File: config.mk
export PLATFORM = asap7
export DESIGN_NAME = l2_scrub_ctrl
export DESIGN_NICKNAME = d
export VERILOG_FILES = /design/src/rtl/carfield_pkg.sv /design/src/rtl/l2_scrub_sat_cnt.sv /design/src/rtl/l2_scrub_ctrl.sv
export SDC_FILE = /design/constraint.sdc
export NUM_CORES = 1
export LEC_CHECK = 0
export BUFFER_PORTS_ARGS = -buffer_cell BUFx2_ASAP7_75t_R
export CORE_MARGIN = 2
export CORE_UTILIZATION = 51
export CORNER = TC
export DETAILED_ROUTE_END_ITERATION = 8
export GPL_TIMING_DRIVEN = 0
export PLACE_DENSITY_LB_ADDON = 0.15
export SYNTH_ARGS = -nofsm -noshare
export SYNTH_HDL_FRONTEND = slang
export SYNTH_HIERARCHICAL = 1
export SYNTH_MINIMUM_KEEP_SIZE = 0
export SYNTH_SLANG_ARGS = --single-unit
File: constraint.sdc
# times in ps, capacitances in fF
create_clock -name clk_i -period 353 [get_ports clk_i]
set_input_delay 17.65 -clock clk_i [delete_from_list [all_inputs] [get_ports clk_i]]
set_output_delay 17.65 -clock clk_i [all_outputs]
set_load 5 [all_outputs]
File: src/rtl/carfield_pkg.sv
// Shared types and default constants for the L2 background scrubber.
package carfield_pkg;

    // Default geometry of the L2 scrub port.
    localparam int unsigned L2ScrubAddrWidth     = 20;
    localparam int unsigned L2ScrubWordBytes     = 8;
    localparam int unsigned L2ScrubIntervalWidth = 16;
    localparam int unsigned L2ScrubCntWidth      = 16;

    // Scrubber sequencing states.
    typedef enum logic [1:0] {
        IDLE = 2'd0,
        WAIT = 2'd1,
        REQ  = 2'd2,
        RESP = 2'd3
    } scrub_state_e;

endpackage

File: src/rtl/l2_scrub_sat_cnt.sv
// Saturating event counter with synchronous clear; an increment in the
// same cycle as a clear leaves the counter at one.
module l2_scrub_sat_cnt
    import carfield_pkg::*;
#(
    parameter int unsigned Width = L2ScrubCntWidth
) (
    input  logic             clk_i,
    input  logic             rst_i,
    input  logic             clr_i,
    input  logic             inc_i,
    output logic [Width-1:0] cnt_o
);

    logic [Width-1:0] cnt_q, cnt_d;

    // Next count: an increment beats a clear, and the count sticks at all-ones.
    always_comb begin
        cnt_d = cnt_q;
        if (inc_i) begin
            if (clr_i) begin
                cnt_d = Width'(1);
            end else if (cnt_q != {Width{1'b1}}) begin
                cnt_d = cnt_q + Width'(1);
            end
        end else if (clr_i) begin
            cnt_d = '0;
        end
    end

    // Count register.
    always_ff @(posedge clk_i) begin
        if (rst_i) begin
            cnt_q <= '0;
        end else begin
            cnt_q <= cnt_d;
        end
    end

    assign cnt_o = cnt_q;

endmodule

File: src/rtl/l2_scrub_ctrl.sv
// Background ECC scrubber for L2: walks a word-aligned address window one
// read at a time, yields to host traffic, counts corrected/uncorrectable
// errors and latches the address of the last uncorrectable one.
module l2_scrub_ctrl
    import carfield_pkg::*;
#(
    parameter int unsigned AddrWidth     = L2ScrubAddrWidth,
    parameter int unsigned WordBytes     = L2ScrubWordBytes,
    parameter int unsigned IntervalWidth = L2ScrubIntervalWidth,
    parameter int unsigned CntWidth      = L2ScrubCntWidth
) (
    input  logic                     clk_i,
    input  logic                     rst_i,
    input  logic                     en_i,
    input  logic [AddrWidth-1:0]     start_addr_i,
    input  logic [AddrWidth-1:0]     end_addr_i,
    input  logic [IntervalWidth-1:0] interval_i,
    input  logic                     host_busy_i,
    input  logic                     clr_i,
    output logic                     scrub_req_o,
    output logic [AddrWidth-1:0]     scrub_addr_o,
    input  logic                     scrub_gnt_i,
    input  logic                     scrub_rvalid_i,
    input  logic                     scrub_corr_i,
    input  logic                     scrub_uncorr_i,
    output logic                     busy_o,
    output logic                     pass_done_o,
    output logic [CntWidth-1:0]      corr_cnt_o,
    output logic [CntWidth-1:0]      uncorr_cnt_o,
    output logic [AddrWidth-1:0]     err_addr_o,
    output logic                     err_irq_o
);

    scrub_state_e             state_q, state_d;
    logic [AddrWidth-1:0]     ptr_q, ptr_d;
    logic [IntervalWidth-1:0] ival_q, ival_d;
    logic                     pass_done_q, pass_done_d;
    logic [AddrWidth-1:0]     err_addr_q, err_addr_d;
    logic                     err_irq_q, err_irq_d;

    logic rsp_fire;
    logic corr_evt;
    logic uncorr_evt;
    logic last_word;

    // A response only counts while a read is actually outstanding, so a
    // stray rvalid after reset or in any other state is dropped.
    assign rsp_fire   = (state_q == RESP) && scrub_rvalid_i;
    assign uncorr_evt = rsp_fire && scrub_uncorr_i;
    assign corr_evt   = rsp_fire && scrub_corr_i && !scrub_uncorr_i;
    // An inverted window collapses to the single word at the start address.
    assign last_word  = (ptr_q == end_addr_i) || (start_addr_i > end_addr_i);

    // State register.
    always_ff @(posedge clk_i) begin
        if (rst_i) begin
            state_q <= IDLE;
        end else begin
            state_q <= state_d;
        end
    end

    // Next-state logic; a disable only takes effect once no read is in flight.
    always_comb begin
        state_d = state_q;
        unique case (state_q)
            IDLE: begin
                if (en_i) state_d = WAIT;
            end
            WAIT: begin
                if (!en_i) begin
                    state_d = IDLE;
                end else if ((ival_q == '0) && !host_busy_i) begin
                    state_d = REQ;
                end
            end
            REQ: begin
                if (scrub_gnt_i && !host_busy_i) state_d = RESP;
            end
            RESP: begin
                if (scrub_rvalid_i) state_d = en_i ? WAIT : IDLE;
            end
            default: state_d = IDLE;
        endcase
    end

    // FSM outputs; the request drops immediately whenever the host needs the port.
    always_comb begin
        busy_o       = (state_q != IDLE);
        scrub_req_o  = (state_q == REQ) && !host_busy_i;
        scrub_addr_o = ptr_q;
    end

    // Pointer, idle-gap counter, pass marker and error capture next values.
    always_comb begin
        ptr_d       = ptr_q;
        ival_d      = ival_q;
        pass_done_d = 1'b0;
        err_addr_d  = err_addr_q;
        err_irq_d   = err_irq_q;

        if ((state_q == IDLE) && en_i) begin
            ptr_d  = start_addr_i;
            ival_d = interval_i;
        end

        if ((state_q == WAIT) && (ival_q != '0)) begin
            ival_d = ival_q - IntervalWidth'(1);
        end

        if (rsp_fire) begin
            ival_d      = interval_i;
            pass_done_d = last_word;
            ptr_d       = last_word ? start_addr_i : (ptr_q + AddrWidth'(WordBytes));
        end

        if (uncorr_evt) begin
            err_addr_d = ptr_q;
            err_irq_d  = 1'b1;
        end else if (clr_i) begin
            err_addr_d = '0;
            err_irq_d  = 1'b0;
        end
    end

    // Datapath registers.
    always_ff @(posedge clk_i) begin
        if (rst_i) begin
            ptr_q       <= '0;
            ival_q      <= '0;
            pass_done_q <= 1'b0;
            err_addr_q  <= '0;
            err_irq_q   <= 1'b0;
        end else begin
            ptr_q       <= ptr_d;
            ival_q      <= ival_d;
            pass_done_q <= pass_done_d;
            err_addr_q  <= err_addr_d;
            err_irq_q   <= err_irq_d;
        end
    end

    assign pass_done_o = pass_done_q;
    assign err_addr_o  = err_addr_q;
    assign err_irq_o   = err_irq_q;

    l2_scrub_sat_cnt #(
        .Width (CntWidth)
    ) u_corr_cnt (
        .clk_i (clk_i),
        .rst_i (rst_i),
        .clr_i (clr_i),
        .inc_i (corr_evt),
        .cnt_o (corr_cnt_o)
    );

    l2_scrub_sat_cnt #(
        .Width (CntWidth)
    ) u_uncorr_cnt (
        .clk_i (clk_i),
        .rst_i (rst_i),
        .clr_i (clr_i),
        .inc_i (uncorr_evt),
        .cnt_o (uncorr_cnt_o)
    );

endmodule
# Yosys cells after proc, flatten, opt, wreduce, memory -nomap -nowiden
# Index checks and enable logic that the tools add are counted.
# totals
regBits	92
# op_classes
mux	24
bitwise	1
order_cmp	1
n_eq_ne	10
reduce_logical	26
addsub	4
# ops
cell	n
16-bit 2-to-1 mux	10
20-bit 2-to-1 mux	5
16-bit by 1-bit adder with 16-bit output, second input constant	2
16-bit inequality test, second input constant	2
20-bit by 4-bit adder with 20-bit output, second input constant	1
20-bit == test	1
20-bit > comparator	1
16-bit logical NOT	1
16-bit nonzero test	1
16-bit by 1-bit subtractor with 16-bit output, second input constant	1
2-bit nonzero test	6
2-bit 2-to-1 mux	5
1-bit logical AND	9
2-bit one-hot mux with 4 select lines	1
2-bit inequality test, second input constant	3
2-bit == test, second input constant	2
2-bit AND reduction	2
4-bit AND reduction	1
1-bit 2-to-1 mux	3
3-bit inequality test, second input constant	1
3-bit nonzero test	1
2-bit by 1-bit == test with 1-bit output, second input constant	1
1-bit logical NOT	2
2-bit logical NOT	1
other kinds (3)	3

# Logic depth before layout (Yosys ltp)
# Gate-level depths: netlist of run 1.
# logic_depth
word_depth	6
mapped_depth	10
ltp_nobuf	8

# By module
# Netlist of run 1, hierarchy kept.
# modules_own_cells
mod	area_each_um2	cells_each	seq_area_each_um2	instances
l2_scrub_ctrl	61.236	524	17.496	1
l2_scrub_sat_cnt	15.542	130	4.666	2

# Worst setup path after synthesis of run 1
# OpenSTA, ideal clock, no wires.
# synth_path
path_kind	reg-to-reg
startpoint	register ptr_q[18], in the netlist scrub_addr_o[18]
endpoint	register ptr_q[17], in the netlist scrub_addr_o[17]
path_stages_with_launch	10
setup_slack_ps	-31.5
t_arrival_ps	363.8
t_required_ps	332.3
path_cell_list	DFFHQNx1 -> XNOR2x2 -> OR4x1 -> OR5x1 -> OR5x1 -> NOR3x1 -> AOI211x1 -> BUFx3 -> AO221x1 -> AOI21x1
# synth_between
elab_chain_cells	4
# synth_lines
item	line	rtl
start, declared	l2_scrub_ctrl.sv:35	logic [AddrWidth-1:0] ptr_q, ptr_d;
start signal, assigned	l2_scrub_ctrl.sv:135	ptr_q <= ptr_d;
20-bit == test	l2_scrub_ctrl.sv:52	assign last_word = (ptr_q == end_addr_i) || (start_addr_i > end_addr_i);
1-bit logical OR	l2_scrub_ctrl.sv:52	
20-bit 2-to-1 mux	l2_scrub_ctrl.sv:114	ptr_d = last_word ? start_addr_i : (ptr_q + AddrWidth'(WordBytes));
20-bit 2-to-1 mux	l2_scrub_ctrl.sv:111	if (rsp_fire) begin
# Every way passes these cells.
# A chain may end at the register's enable or synchronous reset.

# Worst setup path in the final report of run 1
# layout_path
startpoint	register ptr_q[13], in the netlist scrub_addr_o[13]
endpoint	register ptr_q[17], in the netlist scrub_addr_o[17]
# layout_between
elab_chain_cells	4
word_cells_on_any_way	5
cone_classes	add/sub: 1; eq/ne: 1; mux: 2; reduce/logical: 1
# layout_lines
item	line
branches (longest 2 deep; another with 20-bit by 4-bit adder with 20-bit output)	-
20-bit 2-to-1 mux (*)	l2_scrub_ctrl.sv:114
20-bit 2-to-1 mux (*)	l2_scrub_ctrl.sv:111
# Every way passes the cells marked *.

==> results of run 1 <==
final cells by class:
type / count / share of cell area
multi-input combinational: 511 / 0.4931
sequential: 92 / 0.2355
timing repair buffer: 223 / 0.1456
inverter: 139 / 0.05336
buffer: 43 / 0.03383
tap: 98 / 0.02502
clock buffer: 13 / 0.01136
clock inverter: 3 / 0.002170
what timing repair did:
item,in CTS,in global routing
gates resized for setup,9,6
hold endpoints to repair,36,1
endpoints found under the setup margin,49,27
cloned,4,2
pin swaps,21,7
setup buffers,17,5
hold buffers,56,1
per-layer routing:
metal  vias to the layer above  GRT usage  wire, um
M1                        3221          -         -
M2                        4235     0.2021       895
M3                         539     0.1901      1161
M4                         104    0.03136       246
M5                           0    0.02514        92
M6                           0          0         0
M7                           -          0         0
kinds of logic (layout without fill, tap and decap cells):
family | Yosys count | in the layout | share of synthesized area
compound gates | 259 | 260 | 0.3296
fa+ha+maj | 1 | 1 | 0.001421
flops | 92 | 92 | 0.2906
simple gates | 225 | 225 | 0.2296
buf+inv | 182 | 421 | 0.1052
xor+xnor | 25 | 25 | 0.04359
critical path, delay by kind of cell (launching register included):
family,cells,cell delay [ps]
XOR/XNOR,1,40
AO/OA/AOI/OAI,3,79
flip-flops,1,65
AND/OR/NAND/NOR,4,139
buffers and inverters,1,38
state kept, by name, summed over array words and instances (netlist names):
signal,cells
err_addr_o,20
scrub_addr_o,20
ival_q,16
u_corr_cnt/cnt_o,16
u_uncorr_cnt/cnt_o,16
state_q,2
err_irq_o,1
pass_done_o,1
through the flow:
step	hold slack [ps]	setup WS, ps	area (um2)
2_1_floorplan	24.60	-13.39	92.67
3_3_place_gp	47.18	-39.23	105.7
3_5_place_dp	47.77	-39.38	105.7
4_1_cts	0.01119	-15.25	113.4
5_1_grt	0.6055	-26.16	114.2
6_report	4.219	-18.68	114.2
power by group through the flow:
stage,Combinational (mW),Sequential (mW),Clock (mW)
final,0.192,0.336,0.173
after detailed placement,0.165,0.352,0
after floorplan,0.126,0.349,0
after global routing,0.200,0.336,0.184
after global placement,0.165,0.352,0
after CTS,0.187,0.336,0.175
worst paths after layout:
kind / to / depth (start not counted) / slack, ps
max reg2reg: scrub_addr_o[17] / 9 / -19
min reg2reg: u_corr_cnt/cnt_o[5] / 1 / 62
min: scrub_addr_o[11] / 4 / 4
max: scrub_addr_o[17] / 9 / -19
cell usage in the layout, fill, tap and decap left out, types with 15 or more instances in the layout:
| cell | Yosys | routed |
|---|---|---|
| BUFx2_ASAP7_75t_R | 29 | 224 |
| INVx1_ASAP7_75t_R | 139 | 138 |
| DFFHQNx1_ASAP7_75t_R | 92 | 87 |
| OA21x2_ASAP7_75t_R | 70 | 70 |
| AO21x1_ASAP7_75t_R | 66 | 66 |
| NOR2x1_ASAP7_75t_R | 58 | 58 |
| OR3x1_ASAP7_75t_R | 40 | 40 |
| BUFx3_ASAP7_75t_R | 9 | 36 |
| OA211x2_ASAP7_75t_R | 24 | 24 |
| AO32x1_ASAP7_75t_R | 22 | 22 |
| AND3x1_ASAP7_75t_R | 22 | 21 |
| XNOR2x2_ASAP7_75t_R | 21 | 21 |
| OR4x1_ASAP7_75t_R | 19 | 19 |
| NAND2x1_ASAP7_75t_R | 19 | 18 |
| OR2x2_ASAP7_75t_R | 18 | 18 |
| AO22x1_ASAP7_75t_R | 16 | 16 |
| AND2x2_ASAP7_75t_R | 15 | 15 |
| AOI221x1_ASAP7_75t_R | 15 | 15 |
==> impl_metrics.ini, run 1 <==
[run_status]
outcome = finished with violations
violations_in_the_final_reports = negative setup slack

[critical_path]
critPathSlowestCell = DFFHQNx1_ASAP7_75t_R
worst_path_most_repeated_cell = OR5x1_ASAP7_75t_R
crit_path_end_kind = register
critical_path_class = register to register
rr_startpoint = scrub_addr_o[13]
worst_path_cell_trace = XNOR2x2, OR4x1, OR5x1, OR5x1, NOR3x1, AOI211x1, BUFx3, AO221x1, AOI21x1
startpoint_type = register
arrival_ps = 429
crit_fanout = 5
cp-startpoint = scrub_addr_o[13]
critical-path-max-stage-delay_ps = 65
required_ps = 410

[yosys]
synth.top_cell.area_share = 0.2906
synth.yosys.seq_area_share = 0.2906
ys_seq_elements = 92
post-synth-top-area-cell = DFFHQNx1_ASAP7_75t_R
yosys_warning_total = 34
ys_dominant_reg_cell = DFFHQNx1_ASAP7_75t_R
synth_area_um2 = 92.32
yosysMostFrequentCell = INVx1_ASAP7_75t_R
syn-instance-count = 784
count_of_distinct_cell_types_in_the_synthesized_netlist = 39
synthesis.nets = 849
synth.cells.most_frequent = 139 x INVx1_ASAP7_75t_R, 92 x DFFHQNx1_ASAP7_75t_R, 70 x OA21x2_ASAP7_75t_R, 66 x AO21x1_ASAP7_75t_R, 58 x NOR2x1_ASAP7_75t_R
async_flop_share = 0
post_synth_main_area_contributors = DFFHQNx1_ASAP7_75t_R 29%, OA21x2_ASAP7_75t_R 7.7%, INVx1_ASAP7_75t_R 6.6%
syn_area_per_cell_um2 = 0.1178

[floorplanning]
rows = 49
start_util = 0.5211
chipHeight_um = 17.45
core_area_um2 = 177.2
die_w_um = 17.45
count_of_pins_on_the_block_boundary = 141
die_area_um2 = 304.6

[layout]
areaGrowthSynthToFinish_pct = 23.72
layout.core_utilization = 0.6447
fraction_of_layout_cells_with_a_size_suffix_above_1 = 0.4473
multiInputGateArea_um2 = 56.32
fillerInstances = 1021
finalNonFillerCells = 1122
antennaDiodeCount = 0
fin_nets = 1084
area.sequential_um2 = 26.90

[timing]
timing.final.hold_violations = 0
fin_setup_tns_ps = -178.5
report.final.slew_viol_count = 0
unrepaired_setup_endpoints_after_global_routing = true
layout_worst_path_cycle_share = 1.053
fin_ws_ps = -18.68
worst_slew_pin_slew_ps = 90.85
max_clock_freq_ghz = 2.690
count_of_final_setup_violators = 16
maxSlewHeadroom = 0.7161
fin_crit_ps = 371.7
skew_ps = 4.332

[clock_network]
clk-insertion-delay-late_ps = 67
clock_buffers_created_by_tritoncts = 9
cts_tree = built
clk_path_buf_depth = 2
ctsRootBufferMaster = BUFx4_ASAP7_75t_R
clock-sinks = 92
cts.reportedPaths.clkPinSlew_ps = 27
cts-htree-levels = 3

[power]
cellInternalPower_mw = 0.4854
power_density_nw_per_um2 = 6143
static-leakage-power_nw = 103.2
power.share.clock = 0.247
switching_share = 0.3080
fin_total_pwr_mw = 0.7016
power.share.sequential = 0.479
power.net_switching_mw = 0.2161
comb_power_share = 0.274
ir_drop_uv = 2295

[route]
detailedRoute.firstPassIterationCount = 4
ant_nets = 0
detail_route.iter0.violations = 243
detail_route.wl_per_cell_um = 2.135
viasPerCell = 7.218
remaining_drc_errors = 0
num_vias = 8099
drt-total-wl_mm = 2.396

[grt]
first_pass_grt_wire_length_mm = 3.711
grt_max_degree = 19
first_global_vias = 7378
global_route.usage.total = 0.09266
global_route.overflow_total = 0

[run]
max_capacitance_violation_count = 0

[placed_design]
place.gp.congestion = 0.5565
place.port_buffers = 139
place.detailed.hpwl_mm = 1.811
numPlacedInstances = 1021

[hold_path]
worstHoldStart = start_addr_i[11]
hold_class = primary input to register
Power figures use the tool's default switching activity.
==> inputs of run 2 (changes only) <==
--- a/config.mk
+++ b/config.mk
@@ -5,7 +5,7 @@
 export SDC_FILE = /design/constraint.sdc
 export NUM_CORES = 1
 export LEC_CHECK = 0
-export BUFFER_PORTS_ARGS = -buffer_cell BUFx2_ASAP7_75t_R
+export BUFFER_PORTS_ARGS = -buffer_cell BUFx4_ASAP7_75t_R
 export CORE_MARGIN = 2
 export CORE_UTILIZATION = 51
 export CORNER = TC
==> run 2 against run 1 <==
  * Combinational power up 5%
  * The flow still finishes with violations (negative setup slack)
  * Sequential share of layout area down 0.85 points
  * Die area unchanged
  * Wire length up 0.67%
  * Utilization up 2.4 points
  * Sequential power about the same
  * Non-clock buffer count down 8
  * Cell count down 0.89%
  * Sequential cell count unchanged
  * Critical path depth unchanged
  * Clock power up 35%
  * Fmax up 0.20%
==> impl_metrics.ini, run 2 (same netlist as run 1, synthesis figures left out) <==
[timing]
worst_slew_pin_slew_ps = 83.85
timing.hold.ws_ps = 2.358
report.final.slew_viol_count = 0
fin_ws_ps = -17.93
fin_crit_ps = 370.9
layout_worst_path_cycle_share = 1.051
max_clock_freq_ghz = 2.696
maxSlewHeadroom = 0.7380
count_of_final_setup_violators = 16
timing.final.hold_violations = 0
unrepaired_setup_endpoints_after_global_routing = true
skew_ps = 5.248
fin_setup_tns_ps = -213.6

[hold_path]
hold_path_end = scrub_addr_o[12]
worstHoldStart = rst_i
hold_class = primary input to register
number_of_stages_on_the_worst_hold_path = 3

[critical_path]
crit_path_end_kind = register
ff2ff_setup_slack_ps = -18
critical_path_class = register to register
crit_fanout = 5
rr_startpoint = scrub_addr_o[13]
required_ps = 410
worst_r2r_path_depth = 9
rr_endpoint = scrub_addr_o[17]
startpoint_type = register
arrival_ps = 428

[route]
m2_routed_length_um = 873
m4_wirelength_um = 256
detail_route.iter0.violations = 191
m3RoutedLength_mm = 1.195
viasPerCell = 7.308
ant_nets = 0
remaining_drc_errors = 0
drt-total-wl_mm = 2.412
num_vias = 8127
detailedRoute.firstPassIterationCount = 4
detail_route.wl_per_cell_um = 2.169

[layout]
fillerInstances = 1025
layout_common_cells = 148 x BUFx4_ASAP7_75t_R, 138 x INVx1_ASAP7_75t_R, 88 x DFFHQNx1_ASAP7_75t_R
fraction_of_layout_cells_with_a_size_suffix_above_1 = 0.4418
finalNonFillerCells = 1112
areaGrowthSynthToFinish_pct = 28.28
area.sequential_um2 = 26.89
antennaDiodeCount = 0
finished_cell_area_um2 = 118.4
multiInputGateArea_um2 = 56.34
fin_nets = 1076
final_common_cell = BUFx4_ASAP7_75t_R

[placed_design]
dpl-instance-area_um2 = 109.7
place.detailed.hpwl_mm = 1.839
dp_worst_setup_slack_ps = -42.44
numPlacedInstances = 1021
place.port_buffers = 139
place.gp.congestion = 0.5493

[floorplanning]
core_area_um2 = 177.2
start_util = 0.5211
die_area_um2 = 304.6
rows = 49
chipHeight_um = 17.45
count_of_pins_on_the_block_boundary = 141
die_w_um = 17.45

[clock_network]
clk_path_buf_depth = 2
clock_buffers_created_by_tritoncts = 9
clk-insertion-delay-late_ps = 67
cts_tree = built
clock-sinks = 92
cts-htree-levels = 3
cts.reportedPaths.clkPinSlew_ps = 28
ctsRootBufferMaster = BUFx4_ASAP7_75t_R

[power]
power_density_nw_per_um2 = 6509
ir_drop_uv = 2471
static-leakage-power_nw = 114.4

[run]
max_capacitance_violation_count = 0

[grt]
global_route.overflow_total = 0
first_pass_grt_wire_length_mm = 3.726
global_route.usage.total = 0.09354
first_global_vias = 7310
grt_max_degree = 19

[run_status]
outcome = finished with violations
violations_in_the_final_reports = negative setup slack
[run 2: timing repair]
| action | CTS | global route |
|---|---|---|
| gates cloned | 4 | 0 |
| hold buffers | 45 | 2 |
| pin swaps | 9 | 4 |
| setup buffers | 20 | 6 |
| gates resized for setup | 8 | 4 |
| endpoints found under the hold margin | 35 | 2 |
| endpoints found under the setup margin | 49 | 28 |
[run 2: routing by layer]
| metal | vias to the layer above | part of all wire | GRT usage |
|---|---|---|---|
| M1 | 3203 | - | - |
| M2 | 4255 | 0.36 | 0.2030 |
| M3 | 571 | 0.50 | 0.1950 |
| M4 | 98 | 0.11 | 0.02905 |
| M5 | 0 | 0.036 | 0.02514 |
| M6 | 0 | 0 | 0 |
| M7 | - | 0 | 0 |
[run 2: worst max-delay path by stage]
stage	startpoint	to	slack, ps	cells after the start
2_1_floorplan	scrub_addr_o[13]	scrub_addr_o[17]	-13	9
4_1_cts	scrub_addr_o[13]	scrub_addr_o[17]	-19	9
5_1_grt	scrub_addr_o[13]	scrub_addr_o[17]	-30	9
3_3_place_gp	scrub_addr_o[13]	scrub_addr_o[17]	-38	9
6_report	scrub_addr_o[13]	scrub_addr_o[17]	-18	9
3_5_place_dp	scrub_addr_o[13]	scrub_addr_o[17]	-42	9
[run 2: report_power, final]
group	total [mW]	internal (mW)	switching (mW)
Sequential	0.335	0.322	0.0128
Clock	0.233	0.127	0.106
Combinational	0.202	0.107	0.0958
Total	0.771	0.556	0.215
[run 2: layout make-up]
type,count,area share
Tap cell,98,0.02413
Inverter,139,0.05146
Clock inverter,1,0.0006155
Clock buffer,13,0.01859
Buffer,43,0.03262
Timing Repair Buffer,215,0.1699
Multi-Input combinational cell,511,0.4757
Sequential cell,92,0.2270
[run 2: stage by stage]
stage	utilization	total power [mW]
final	0.6685	0.7709
after global routing	0.6685	0.7889
after CTS	0.6636	0.7673
after detailed placement	0.6192	0.5280
after global placement	0.6192	0.5274
after floorplan	-	0.4756
[run 2: critical path: stages, from the launching register on]
cell and delay, ps:
DFFHQNx1_ASAP7_75t_R 64, XNOR2x2_ASAP7_75t_R 39, OR4x1_ASAP7_75t_R 37, OR5x1_ASAP7_75t_R 39, OR5x1_ASAP7_75t_R 43, NOR3x1_ASAP7_75t_R 22
AOI211x1_ASAP7_75t_R 30, BUFx3_ASAP7_75t_R 38, AO221x1_ASAP7_75t_R 34, AOI21x1_ASAP7_75t_R 14
==> inputs of run 3 (changes only) <==
--- a/config.mk
+++ b/config.mk
@@ -6,7 +6,6 @@
 export NUM_CORES = 1
 export LEC_CHECK = 0
 export BUFFER_PORTS_ARGS = -buffer_cell BUFx4_ASAP7_75t_R
-export CORE_MARGIN = 2
 export CORE_UTILIZATION = 51
 export CORNER = TC
 export DETAILED_ROUTE_END_ITERATION = 8
==> run 3 against run 2 <==
  * The flow still finishes with violations (negative setup slack)
  * Clock power is essentially flat
  * Sequential share of layout area hardly changed
  * Sequential power about the same
  * Cell area grew 0.23%
  * Clock skew grew 0.20 ps
  * Largest cell class unchanged
==> impl_metrics.ini, run 3 (same netlist as run 1, synthesis figures left out) <==
[clock_network]
ctsRootBufferMaster = BUFx4_ASAP7_75t_R
cts.reportedPaths.clkPinSlew_ps = 28
cts-htree-levels = 3
cts_tree = built
clock-sinks = 92
clock_buffers_created_by_tritoncts = 9
clk-insertion-delay-late_ps = 67
clk_path_buf_depth = 2

[grt]
grt_max_degree = 18
global_route.usage.total = 0.1124
global_route.overflow_total = 0
first_global_vias = 7318
first_pass_grt_wire_length_mm = 3.537

[power]
static-leakage-power_nw = 114.8
power.share.sequential = 0.435
ir_drop_uv = 2319
fin_total_pwr_mw = 0.7716
switching_share = 0.2813
power.net_switching_mw = 0.2171
cellInternalPower_mw = 0.5544
comb_power_share = 0.265
power_density_nw_per_um2 = 6500
power.share.clock = 0.300

[floorplanning]
start_util = 0.5211
chipHeight_um = 15.45
rows = 49
core_area_um2 = 177.2
count_of_pins_on_the_block_boundary = 141
die_w_um = 15.45
die_area_um2 = 238.8

[timing]
report.final.slew_viol_count = 0
count_of_final_setup_violators = 17
max_clock_freq_ghz = 2.640
fin_crit_ps = 378.7
unrepaired_setup_endpoints_after_global_routing = true
fin_setup_tns_ps = -297.0
worst_slew_pin_slew_ps = 83.47
fin_ws_ps = -25.75
skew_ps = 5.443
timing.final.hold_violations = 0
maxSlewHeadroom = 0.7392
layout_worst_path_cycle_share = 1.073

[critical_path]
crit_path_end_kind = register
startpoint_type = register
critical-path-max-stage-delay_ps = 66
worst_path_most_repeated_cell = OR5x1_ASAP7_75t_R
arrival_ps = 436
crit_fanout = 5
ff2ff_setup_slack_ps = -26
worst_path_cell_trace = XNOR2x2, OR4x1, OR5x1, OR5x1, NOR3x1, AOI211x1, BUFx3, AO221x1, AOI21x1
worst_r2r_path_depth = 9
critPathSlowestCell = DFFHQNx2_ASAP7_75t_R
critical_path_class = register to register
rr_endpoint = scrub_addr_o[17]
rr_startpoint = scrub_addr_o[13]
required_ps = 410

[layout]
fin_nets = 1078
areaGrowthSynthToFinish_pct = 28.58
layout_common_cells = 148 x BUFx4_ASAP7_75t_R, 138 x INVx1_ASAP7_75t_R, 87 x DFFHQNx1_ASAP7_75t_R
finished_cell_area_um2 = 118.7
final_common_cell = BUFx4_ASAP7_75t_R
fraction_of_layout_cells_with_a_size_suffix_above_1 = 0.4450
antennaDiodeCount = 0
layout.core_utilization = 0.6700

[route]
detail_route.iter0.violations = 166
num_vias = 8115
m2_routed_length_um = 865
m4_wirelength_um = 229
drt-total-wl_mm = 2.279
viasPerCell = 7.272
remaining_drc_errors = 0
detail_route.wl_per_cell_um = 2.042
ant_nets = 0
detailedRoute.firstPassIterationCount = 4
m3RoutedLength_mm = 1.110

[placed_design]
place.gp.congestion = 0.5458
dpl-instance-area_um2 = 109.7
place.detailed.hpwl_mm = 1.685
place.port_buffers = 139
dp_worst_setup_slack_ps = -46.33

[hold_path]
worstHoldStart = start_addr_i[16]
hold_path_end = scrub_addr_o[16]
hold_class = primary input to register
number_of_stages_on_the_worst_hold_path = 4

[run_status]
outcome = finished with violations
violations_in_the_final_reports = negative setup slack

[run]
max_capacitance_violation_count = 0
run 3: changes by cell type in the layout (fill, tap and decap cells not counted):
cell,delta
AND3x4_ASAP7_75t_R,-1
BUFx3_ASAP7_75t_R,-5
INVx2_ASAP7_75t_R,-1
DFFHQNx2_ASAP7_75t_R,+1
AND3x2_ASAP7_75t_R,+1
BUFx2_ASAP7_75t_R,+6
BUFx4f_ASAP7_75t_R,+1
BUFx10_ASAP7_75t_R,-1
DFFHQNx1_ASAP7_75t_R,-1
BUFx6f_ASAP7_75t_R,+3
INVx3_ASAP7_75t_R,+1
run 3: worst max-delay path by stage:
stage	startpoint	end	slack, ps
after floorplan	scrub_addr_o[13]	scrub_addr_o[17]	-13
after global placement	scrub_addr_o[13]	scrub_addr_o[17]	-44
after detailed placement	scrub_addr_o[13]	scrub_addr_o[17]	-46
after CTS	scrub_addr_o[13]	scrub_addr_o[17]	-21
after global routing	scrub_addr_o[13]	scrub_addr_o[17]	-32
final	scrub_addr_o[13]	scrub_addr_o[17]	-26
run 3: power by group through the flow:
| stage | Sequential (mW) | Clock, mW | Combinational [mW] |
|---|---|---|---|
| after floorplan | 0.349 | 0 | 0.126 |
| after global placement | 0.352 | 0 | 0.175 |
| after detailed placement | 0.352 | 0 | 0.175 |
| after CTS | 0.335 | 0.232 | 0.197 |
| after global routing | 0.336 | 0.242 | 0.212 |
| final | 0.335 | 0.232 | 0.205 |
run 3: per-layer routing:
metal,share of wire,vias to the layer above,global-route usage
M1,-,3209,-
M3,0.49,564,0.2241
M5,0.032,0,0.03033
M6,0,0,0
M7,0,-,0
M2,0.38,4253,0.2618
M4,0.10,89,0.02934
run 3: final cells by class:
cell class              instances  area, um2
clock buffers                  15      2.216
inverters                     139      6.109
clock inverters                 1    0.07290
multi-input cells             511      56.24
repair buffers                217      20.37
well taps                      98      2.858
plain buffers                  43      3.951
fillers                       998      58.47
flip-flops and latches         92      26.90
run 3: repair_timing:
item / CTS / global route
resized for setup: 9 / 7
setup buffers: 18 / 7
hold endpoints to repair: 35 / 4
cloned: 4 / 0
endpoints found under the setup margin: 49 / 28
hold buffers: 46 / 4
pin swaps: 5 / 7
run 3: metrics by stage:
step,std cells,hold WS (ps)
after CTS,1105,0.8075
after floorplan,784,24.60
after global routing,1116,0.1810
after global placement,1021,53.49
final,1116,1.350
after detailed placement,1021,53.56
run 3: critical path, delay by kind of cell, from the launching register on:
family                    cells  cell delay [ps]
and+or+nand+nor               4              142
xor gates and xnor gates      1               38
DFF                           1               66
AOI/OAI and AO/OA             3               82
buffers and inverters         1               40
